--- config.mk ---
export PLATFORM = ihp-sg13g2
export DESIGN_NAME = led_pattern_ctrl
export DESIGN_NICKNAME = d
export VERILOG_FILES = /design/src/rtl/led_pattern_ctrl.sv
export SDC_FILE = /design/constraint.sdc
export NUM_CORES = 1
export LEC_CHECK = 0
export ABC_AREA = 0
export BUFFER_PORTS_ARGS = -buffer_cell sg13g2_buf_2
export CORE_MARGIN = 35
export CORE_UTILIZATION = 35
export CTS_CLUSTER_DIAMETER = 60
export CTS_CLUSTER_SIZE = 4
export DETAILED_ROUTE_END_ITERATION = 10
export GPL_ROUTABILITY_DRIVEN = 0
export SYNTH_ARGS = -nofsm -noshare
export SYNTH_HDL_FRONTEND = slang
export SYNTH_SLANG_ARGS = --single-unit
--- constraint.sdc ---
create_clock -name clk -period 2.6 [get_ports clk]
set_clock_uncertainty 0.05 [all_clocks]
set_input_delay 0.39 -clock clk [delete_from_list [all_inputs] [get_ports clk]]
set_output_delay 0.39 -clock clk [all_outputs]
set_load 0.005 [all_outputs]
--- src/rtl/led_pattern_ctrl.sv ---
// led_pattern_ctrl: multi-channel LED pattern generator (OFF/ON/BLINK/BURST) driven by a shared tick.
// Define LED_PWM_DIM_EN to add per-channel PWM dimming through cfg_duty.
module led_pattern_ctrl #(
  parameter int NUM_CH   = 4,
  parameter int CNT_W    = 16,
  parameter int PRESCALE = 24,
  parameter int BURST_W  = 4,
  parameter int PWM_W    = 4,
  localparam int CH_W    = (NUM_CH > 1) ? $clog2(NUM_CH) : 1
) (
  input  logic               clk,
  input  logic               rst_n,
  input  logic               cfg_we,
  input  logic [CH_W-1:0]    cfg_ch,
  input  logic [1:0]         cfg_mode,
  input  logic [CNT_W-1:0]   cfg_period,
  input  logic [BURST_W-1:0] cfg_burst,
`ifdef LED_PWM_DIM_EN
  input  logic [PWM_W-1:0]   cfg_duty,
`endif
  output logic               tick,
  output logic [NUM_CH-1:0]  led,
  output logic [NUM_CH-1:0]  busy
);
  typedef enum logic [1:0] {M_OFF, M_ON, M_BLINK, M_BURST} mode_t;
  localparam int PW = (PRESCALE > 1) ? $clog2(PRESCALE) : 1;
  localparam logic [PW-1:0] PMAX = PW'(PRESCALE - 1);

  if (NUM_CH < 1 || PRESCALE < 1 || PWM_W < 1) begin : g_bad_param
    $error("led_pattern_ctrl: NUM_CH, PRESCALE and PWM_W must be >= 1");
  end

  logic [PW-1:0] r_pre;
  logic          r_tick;

  always_ff @(posedge clk or negedge rst_n)
    if (!rst_n) begin
      r_pre  <= '0;
      r_tick <= 1'b0;
    end else begin
      r_pre  <= (r_pre == PMAX) ? '0 : r_pre + 1'b1;
      r_tick <= r_pre == PMAX;
    end

  assign tick = r_tick;

`ifdef LED_PWM_DIM_EN
  logic [PWM_W-1:0] r_pwm;

  always_ff @(posedge clk or negedge rst_n)
    if (!rst_n) r_pwm <= '0;
    else r_pwm <= r_pwm + 1'b1;
`endif

  for (genvar g = 0; g < NUM_CH; g++) begin : g_ch
    mode_t              r_mode, w_mode;
    logic [CNT_W-1:0]   r_per, w_per, r_ph, w_ph;
    logic [BURST_W-1:0] r_rem, w_rem;
    logic               r_st, w_st, r_bsy, w_bsy;
    logic               w_wr, w_last, w_bst;

    assign w_wr   = cfg_we && cfg_ch == CH_W'(g);
    assign w_bst  = cfg_mode == M_BURST && cfg_burst != '0;
    // period 0 behaves as 1, so the wrap point is period-1 clamped at 0
    assign w_last = r_ph == (r_per - CNT_W'(r_per != '0));

    always_comb begin
      w_mode = r_mode;
      w_per  = r_per;
      w_ph   = r_ph;
      w_rem  = r_rem;
      w_st   = r_st;
      w_bsy  = r_bsy;
      if (w_wr) begin
        w_mode = (cfg_mode == M_BURST && !w_bst) ? M_OFF : mode_t'(cfg_mode);
        w_per  = cfg_period;
        w_ph   = '0;
        w_rem  = cfg_burst;
        w_st   = cfg_mode == M_ON || w_bst;
        w_bsy  = w_bst;
      end else if (r_tick && (r_mode == M_BLINK || r_mode == M_BURST)) begin
        w_ph = w_last ? '0 : r_ph + 1'b1;
        if (w_last) begin
          if (r_mode == M_BLINK) w_st = !r_st;
          else if (r_st) begin
            w_st  = 1'b0;
            w_rem = r_rem - 1'b1;
          end else if (r_rem == '0) begin
            w_mode = M_OFF;
            w_bsy  = 1'b0;
          end else w_st = 1'b1;
        end
      end
    end

    always_ff @(posedge clk or negedge rst_n)
      if (!rst_n) begin
        r_mode <= M_OFF;
        r_per  <= '0;
        r_ph   <= '0;
        r_rem  <= '0;
        r_st   <= 1'b0;
        r_bsy  <= 1'b0;
      end else begin
        r_mode <= w_mode;
        r_per  <= w_per;
        r_ph   <= w_ph;
        r_rem  <= w_rem;
        r_st   <= w_st;
        r_bsy  <= w_bsy;
      end

    assign busy[g] = r_bsy;

`ifdef LED_PWM_DIM_EN
    logic [PWM_W-1:0] r_duty;
    logic             r_led;

    always_ff @(posedge clk or negedge rst_n)
      if (!rst_n) begin
        r_duty <= '1;
        r_led  <= 1'b0;
      end else begin
        if (w_wr) r_duty <= cfg_duty;
        r_led <= w_st && r_pwm < (w_wr ? cfg_duty : r_duty);
      end

    assign led[g] = r_led;
`else
    assign led[g] = r_st;
`endif
  end
endmodule

==> flow_summary.toml, run 1 <==
[run_status]
status = "finished with violations"
violations = "max-fanout violations"

[clock_network]
htree_num_levels = 5
cts_tree = "built"
clk_path_buf_depth = 3
clock_tree.root_cell = "buf_8"
postCtsResizedCells = 0
post-cts-setup-buffers = 0
clock_sinks = 166
clk_latency_ns = 0.37
path_clk_slew_ns = 0.03
cts_inserted_buffers = 49
ctsHoldBuffers = 0

[final_layout]
fin_cells = 1222
synthToLayoutAreaGrowth_pct = 5.21
num-fill-cells = 3364
diodes = 0
nNetsFinal = 1245
layout-drive-gt1-share_pct = 9.98

[min_path]
hp-class = "in2reg"
min_to = "g_ch[2].r_rem[1]"
min_from = "cfg_burst[1]"
holdPathStages = 3

[sta]
rsz0062_at_grt = "false"
finalHoldViolCount = 0
min_period_over_period_pct = 87.9
slew_violations = 0
relSlewSlack_pct = 83.7
tightestPinTransition_ns = 0.408
fin_crit_ns = 2.29
drv_fanout = 1
setup_viol = 0
max_freq_mhz = 437
whs_ns = 0.197
fin_setup_tns_ns = 0

[placement]
hpwl_mm = 27.6
dp_cells = 1167
port_buffers = 35

[floorplanning]
die_x_um = 304
taps = 0
fp-row-count = 61
pin_count = 36
core_sq_um = 53900
dieArea_sq_um = 92400
start_util_pct = 35.5
die_h_um = 304

[logic_synthesis]
ys_ff_latch = 166
synth.most_common_cell = "dfrbpq_1"
synthTopCellsByCount = "dfrbpq_1, nor2_1, nand2_1"
postSynthCellCount = 1193
ys.flop_type = "dfrbpq_1"
yosys_warnings = 1
yosys.area.top_type = "dfrbpq_1"
synth_area_leaders = "dfrbpq_1, mux2_1, xnor2_1"
synth_top_area_share_pct = 42.5
ys_types = 35
synthesis.area_sq_um = 19200
seq_area_frac_synth_pct = 42.5
syn_avg_cell_area_sq_um = 16.1
synth_nets = 1220

[worst_setup_path]
end_kind = "flop"
path_class = "reg2reg"
critPathBufInv = 1
cp-start-kind = "flop"
reg2reg_depth = 10
crit_path_cell_trace = "nor4_1 > nand3_1 > nor3_1 > mux2_1 > xor2_1 > nor4_2 > nand3_1 > nand2_2 > buf_2 > nor2_2"
cp.arrival_ns = 2.49
critPathSlowestCell = "nand3_1"
path_delay_family = "simple AND/OR/NAND/NOR gates"
required_ns = 2.80
r2r-end = "g_ch[3].r_ph[14]"
r2r-start = "g_ch[3].r_per[2]"
crit_top_cell = "nand3_1"
path_max_fanout = 8
max_stage_delay_ns = 0.28
r2r_setup_slack_ns = 0.31

[global_route]
grt_pass1_vias = 8259
grt_max_degree = 17
globalRouteOverflowTotal = 0
grt_pass1_wl_mm = 56.1
grt_usage_pct = 5.09
antenna_found_initial = 0

[pwr]
irDropWorstVdd_v = 0.00945
p_leak_uw = 2.22
finalPower_uw = 7440
power_density_nw_per_um2 = 369

[drt]
drt_iter0_drc = 383
ant_nets = 0
via_per_inst = 6.66
drc = 0
wl_per_cell_um = 29.6
first_pass_iters = 5
routed_wirelength_mm = 36.2
vias = 8142

[job]
cap_violations = 0
cells by family after synthesis:
| logic type | share of synthesized area, % |
|---|---|
| buf+inv | 7.83 |
| simple gates | 27.8 |
| flops | 42.5 |
| mux | 6.37 |
| xor+xnor | 8.79 |
| compound gates | 6.79 |
power breakdown:
group / switching [uW] / internal (uW)
clock network: 853 / 1830
logic: 399 / 374
registers: 227 / 3750
total: 1480 / 5950
registers in the layout, indices dropped and copies added, names as in the netlist:
signal / cells
g_ch.r_bsy: 4
g_ch.r_st: 4
g_ch.r_mode: 8
tick: 1
g_ch.r_per: 64
g_ch.r_rem: 16
g_ch.r_ph: 64
r_pre: 5
tightest hold or removal path, cell delays in order:
cell and delay, ns:
buf_2 0.10, nand2_1 0.05, o21ai_1 0.04
cells in the final DEF (no fill, tap or decap), types with 50 or more instances in the layout:
cell / n
dfrbpq_1: 166
nor2_1: 109
nand2_1: 92
mux2_1: 65
xnor2_1: 60
o21ai_1: 60
buf_1: 59
xor2_1: 56
nand3_1: 50
nor3_1: 50
final cells by class:
type / instances / area, sq um / share of cell area [%]
Timing Repair Buffer: 96 / 764 / 3.79
Clock buffer: 49 / 1500 / 7.47
Inverter: 36 / 196 / 0.973
Multi-Input combinational cell: 869 / 9520 / 47.2
Sequential cell: 166 / 8130 / 40.4
Clock inverter: 6 / 32.7 / 0.162
stage by stage:
| stage | utilization (%) | area, sq um | setup slack, ns |
|---|---|---|---|
| after detailed placement | 34.5 | 18600 | 0.331 |
| after CTS | 37.4 | 20100 | 0.322 |
| after floorplan | - | 19200 | 0.738 |
| after global routing | 37.4 | 20100 | 0.104 |
| after global placement | 34.5 | 18600 | 0.404 |
| final | 37.4 | 20100 | 0.314 |
routing by layer:
layer,wire [um],track usage (%),vias to the layer above
Metal4,947,0.0317,2
Metal3,16100,8.30,150
Metal5,26,0,-
Metal1,-,-,4264
Metal2,19100,12.4,3726
worst max path at each step:
stage / start / endpoint / slack (ns) / cells after the start
after floorplan: g_ch[2].r_per[2] / g_ch[2].r_rem[1] / 0.74 / 12
after global placement: g_ch[2].r_per[2] / g_ch[2].r_ph[14] / 0.40 / 10
after detailed placement: g_ch[3].r_per[2] / g_ch[3].r_ph[15] / 0.33 / 10
after CTS: g_ch[3].r_per[2] / g_ch[3].r_ph[14] / 0.32 / 10
after global routing: g_ch[3].r_per[2] / g_ch[3].r_ph[15] / 0.10 / 10
final: g_ch[3].r_per[2] / g_ch[3].r_ph[14] / 0.31 / 10
No activity file was read; power rests on OpenSTA's default activity.
==> run 2: changes to the inputs <==
==> constraint.sdc (replaced) <==
create_clock -name clk -period 2.9 [get_ports clk]
set_clock_uncertainty 0.05 [all_clocks]
set_input_delay 0.435 -clock clk [delete_from_list [all_inputs] [get_ports clk]]
set_output_delay 0.435 -clock clk [all_outputs]
set_load 0.005 [all_outputs]
==> run 2 against run 1 <==
The flow still finishes with violations (max-fanout violations). Critical endpoint is now g_ch[3].r_rem[2]. Count of clock-buffer cells in the layout is the same. Worst setup slack better by 0.24 ns. Register-to-register slack improved by 0.24 ns. Sequential power decreased by 10%. Wire length rose by 0.21%. Non-clock buffer count decreased by 4. Critical path type unchanged. Core utilization fell by 0.057 points.
==> flow_summary.toml, run 2 (synthesis gave the netlist of run 1 again) <==
[worst_setup_path]
critPathBufInv = 1
max_stage_delay_ns = 0.41
r2r-start = "g_ch[3].r_per[0]"
path_class = "reg2reg"
path_delay_family = "simple AND/OR/NAND/NOR gates"
r2r-end = "g_ch[3].r_rem[2]"
cp.arrival_ns = 2.55
end_kind = "flop"
cp-start-kind = "flop"
critPathSlowestCell = "nand4_1"
required_ns = 3.11
crit_path_cell_trace = "buf_1 > nor4_1 > nand3_1 > nor3_1 > mux2_1 > xor2_1 > nor4_2 > nand4_1 > nor2b_1 > or3_1"
reg2reg_depth = 10
path_max_fanout = 8
r2r_setup_slack_ns = 0.56

[global_route]
grt_pass1_wl_mm = 55.9
grt_pass1_vias = 8187
antenna_found_initial = 0
grt_max_degree = 17
grt_usage_pct = 5.06
globalRouteOverflowTotal = 0

[pwr]
power_density_nw_per_um2 = 332
p_int_uw = 5340
p_leak_uw = 2.21
seqPwrFrac_pct = 53.4
switching_power_uw = 1340
switching_share_pct = 20.0
finalPower_uw = 6680
irDropWorstVdd_v = 0.0178
p_comb_share_pct = 10.4
p_clk_share_pct = 36.2

[final_layout]
fin_cells = 1218
register_area_sq_um = 8130
multi_input_area_sq_um = 9520
layout_commonest_cell = "dfrbpq_1"
layout-drive-gt1-share_pct = 9.93
synthToLayoutAreaGrowth_pct = 5.05
nNetsFinal = 1241
diodes = 0
num-fill-cells = 3379
final_cell_mix = "dfrbpq_1, nor2_1, nand2_1, mux2_1"
largestRegisters = "g_ch.r_per x64, g_ch.r_ph x64, g_ch.r_rem x16"

[drt]
drc = 0
ant_nets = 0
drt_iter0_drc = 432
wl_per_cell_um = 29.8
vias = 8276
via_per_inst = 6.79
routed_wirelength_mm = 36.3
first_pass_iters = 5

[clock_network]
clock_tree.root_cell = "buf_8"
cts_tree = "built"
cts_inserted_buffers = 49
clock_sinks = 166
htree_num_levels = 5
post-cts-setup-buffers = 0
clk_latency_ns = 0.37
clk_path_buf_depth = 3
postCtsResizedCells = 0
ctsHoldBuffers = 0
path_clk_slew_ns = 0.03

[sta]
rsz0062_at_grt = "false"
max_freq_mhz = 426
relSlewSlack_pct = 83.4
setup_slack_ns = 0.555
fin_crit_ns = 2.34
tightestPinTransition_ns = 0.415
min_period_over_period_pct = 80.9
drv_fanout = 1
finalHoldViolCount = 0
setup_viol = 0
slew_violations = 0
fin_setup_tns_ns = 0

[floorplanning]
die_h_um = 304
pin_count = 36
start_util_pct = 35.5
dieArea_sq_um = 92400
taps = 0
die_x_um = 304
fp-row-count = 61
core_sq_um = 53900

[placement]
pre_cts_ws_ns = 0.577
dp_cells = 1163
port_buffers = 35
hpwl_mm = 27.2

[min_path]
holdPathStages = 1
min_to = "r_pre[2]"
hp-class = "reg2reg"
min_from = "r_pre[2]"

[run_status]
status = "finished with violations"
violations = "max-fanout violations"

[job]
cap_violations = 0
==> run 2: cell count changes in the layout (fill, tap and decap cells not counted), sizes merged <==
| cell | change |
|---|---|
| buf | -4 |
==> run 2: how the worst max path moves through the flow <==
stage                            end  slack [ns]  cells after the start              from
finish              g_ch[3].r_rem[2]        0.56                     10  g_ch[3].r_per[0]
global route        g_ch[3].r_ph[12]        0.32                     11  g_ch[3].r_per[0]
CTS                 g_ch[3].r_rem[2]        0.55                     10  g_ch[3].r_per[0]
detailed placement  g_ch[3].r_rem[2]        0.58                     10  g_ch[3].r_per[0]
global placement    g_ch[3].r_rem[2]        0.64                     10  g_ch[3].r_per[0]
floorplan           g_ch[2].r_rem[1]        1.04                     12  g_ch[2].r_per[2]
==> run 2: cell type report <==
type,count,area share (%)
clock inverter,6,0.162
multi-input combinational,869,47.3
timing repair buffer,92,3.64
clock buffer,49,7.48
sequential,166,40.4
inverter,36,0.974
==> run 2: per-stage QoR <==
stage	cell area, sq um	hold WS, ns	utilization (%)
6_report	20100	0.229	37.3
5_1_grt	20100	0.209	37.3
4_1_cts	20100	0.207	37.3
3_5_place_dp	18600	0.228	34.5
3_3_place_gp	18600	0.220	34.5
2_1_floorplan	19200	0.209	-
==> run 2: per-layer routing <==
metal   global-route usage [%]  wire length (um)  share of wire (%)
Metal5                       0                35              0.097
Metal4                       0               915                2.5
Metal3                    8.27             16100                 44
Metal2                    12.3             19200                 53
==> run 2: power by group through the flow <==
stage	sequential (uW)	clock, uW	combinational (uW)
after floorplan	3460	0	697
after global placement	3580	0	681
after detailed placement	3590	0	688
after CTS	3560	2440	693
after global routing	3590	2540	765
final	3570	2420	695
==> run 3: changes to the inputs <==
==> constraint.sdc (replaced) <==
create_clock -name clk -period 2.3 [get_ports clk]
set_clock_uncertainty 0.05 [all_clocks]
set_input_delay 0.345 -clock clk [delete_from_list [all_inputs] [get_ports clk]]
set_output_delay 0.345 -clock clk [all_outputs]
set_load 0.005 [all_outputs]
==> run 3 against run 2 <==
The flow still finishes with violations (max-fanout violations). Design area increased by 1.3%. Maximum frequency increased by 7.6%. Clock power increased by 25%. Via count increased by 1.1%. Worst setup slack got worse by 0.43 ns. Flip-flop and latch count unchanged. Critical endpoint is now g_ch[2].r_ph[14]. Register-to-register slack got worse by 0.43 ns. Critical path type unchanged. Combinational power increased by 30%. Cell count increased by 2.5%. Global-route usage about the same.
==> flow_summary.toml, run 3 (synthesis gave the netlist of run 1 again) <==
[run_status]
status = "finished with violations"
violations = "max-fanout violations"

[global_route]
grt-busiest-layer = "Metal2"
antenna_found_initial = 0
grt_use_metal2_pct = 12.3
use_metal3_pct = 8.07
use_metal4_pct = 0.0498
globalRouteOverflowTotal = 0
grt_pass1_wl_mm = 55.6
grt_usage_pct = 5.01
grt_max_degree = 17
grt_pass1_vias = 8302

[worst_setup_path]
critPathSlowestCell = "and4_1"
r2r_setup_slack_ns = 0.12
cp.arrival_ns = 2.38
path_max_fanout = 8
required_ns = 2.50
max_stage_delay_ns = 0.32
crit_top_cell = "nand2_2"
end_kind = "flop"
path_class = "reg2reg"
crit_path_cell_trace = "or4_1 > nor3_2 > nand4_1 > xor2_1 > nor4_1 > and4_1 > nand2_2 > nand2_2 > buf_2 > nor2_1"
cp-start-kind = "flop"

[clock_network]
cts_inserted_buffers = 49
path_clk_slew_ns = 0.03
clk_path_buf_depth = 3
htree_num_levels = 5
cts_tree = "built"
clock_tree.root_cell = "buf_8"
ctsHoldBuffers = 0
clock_sinks = 166
clk_latency_ns = 0.37

[placement]
placed_cell_area_sq_um = 18800
pre_cts_ws_ns = 0.103
dp_cells = 1189
port_buffers = 35
hpwl_mm = 27.4

[floorplanning]
pin_count = 36
start_util_pct = 35.5
die_x_um = 304
core_sq_um = 53900
fp-row-count = 61
taps = 0
dieArea_sq_um = 92400
die_h_um = 304

[drt]
routed_wirelength_mm = 35.9
via_per_inst = 6.70
drt_iter0_drc = 495
wl_per_cell_um = 28.7
ant_nets = 0
vias = 8368
drc = 0
first_pass_iters = 5

[sta]
fin_setup_tns_ns = 0
fin_crit_ns = 2.18
setup_slack_ns = 0.121
drv_fanout = 1
tightestPinTransition_ns = 0.420
setup_viol = 0
min_period_over_period_pct = 94.7
finalHoldViolCount = 0
max_freq_mhz = 459
relSlewSlack_pct = 83.3
slew_violations = 0

[final_layout]
largestRegisters = "g_ch.r_per x64, g_ch.r_ph x64, g_ch.r_rem x16"
diodes = 0
fin_cells = 1249
layout-drive-gt1-share_pct = 10.4
final_cell_mix = "dfrbpq_1, nor2_1, nand2_1, buf_1, mux2_1"
nNetsFinal = 1272
postLayoutCellArea_sq_um = 20400
synthToLayoutAreaGrowth_pct = 6.37
layout_commonest_cell = "dfrbpq_1"

[pwr]
irDropWorstVdd_v = 0.00861
finalPower_uw = 8420
p_leak_uw = 2.19
power_density_nw_per_um2 = 413

[min_path]
hp-class = "in2reg"

[job]
cap_violations = 0
## run 3: changes by cell type in the layout (fill, tap and decap cells not counted)
| cell | delta |
|---|---|
| or2_2 | +1 |
| buf_2 | +6 |
| buf_1 | +23 |
| buf_4 | +2 |
| or2_1 | -1 |
## run 3: worst paths after layout
path                             startpoint                end  cells after the start
max in group asynchronous             rst_n  g_ch[1].r_mode[0]                      4
max reg2reg                g_ch[2].r_per[1]   g_ch[2].r_ph[14]                     10
max                        g_ch[2].r_per[1]   g_ch[2].r_ph[14]                     10
min in group asynchronous             rst_n   g_ch[2].r_ph[15]                      1
min reg2reg                        r_pre[1]           r_pre[1]                      1
min                            cfg_burst[1]   g_ch[1].r_rem[1]                      3
## run 3: power by group
part	switching (uW)	total, uW	internal, uW
clock network	961	3030	2070
registers	245	4480	4240
logic	468	903	434
total	1670	8420	6740
## run 3: per-layer routing
| layer | wire length (um) | up-vias |
|---|---|---|
| Metal1 | - | 4317 |
| Metal2 | 19300 | 3871 |
| Metal3 | 15600 | 174 |
| Metal4 | 934 | 6 |
| Metal5 | 50 | - |
## run 3: timing repair
action / CTS / global route
hold endpoints to repair: 0 / 0
resized for setup: 0 / 3
endpoints found under the setup margin: 0 / 20
setup buffers: 0 / 5
## run 3: critical path, delay by kind of cell (launching register included)
family                    cells  cell delay [ns]
xor gates and xnor gates      1             0.13
buffers and inverters         1             0.15
DFF                           1             0.23
and+or+nand+nor               8             1.49
## run 3: layout make-up
class                           count  area, sq um
Inverter                           36          196
Multi-Input combinational cell    869         9520
Sequential cell                   166         8130
Fill cell                        3399        33500
Timing Repair Buffer              123          983
Clock buffer                       49         1500
Clock inverter                      6         32.7
## run 3: metrics by stage
stage | utilization (%) | hold WS [ns]
after floorplan | - | 0.209
after global placement | 34.9 | 0.221
after detailed placement | 34.9 | 0.224
after CTS | 37.7 | 0.116
after global routing | 37.8 | 0.121
final | 37.8 | 0.143
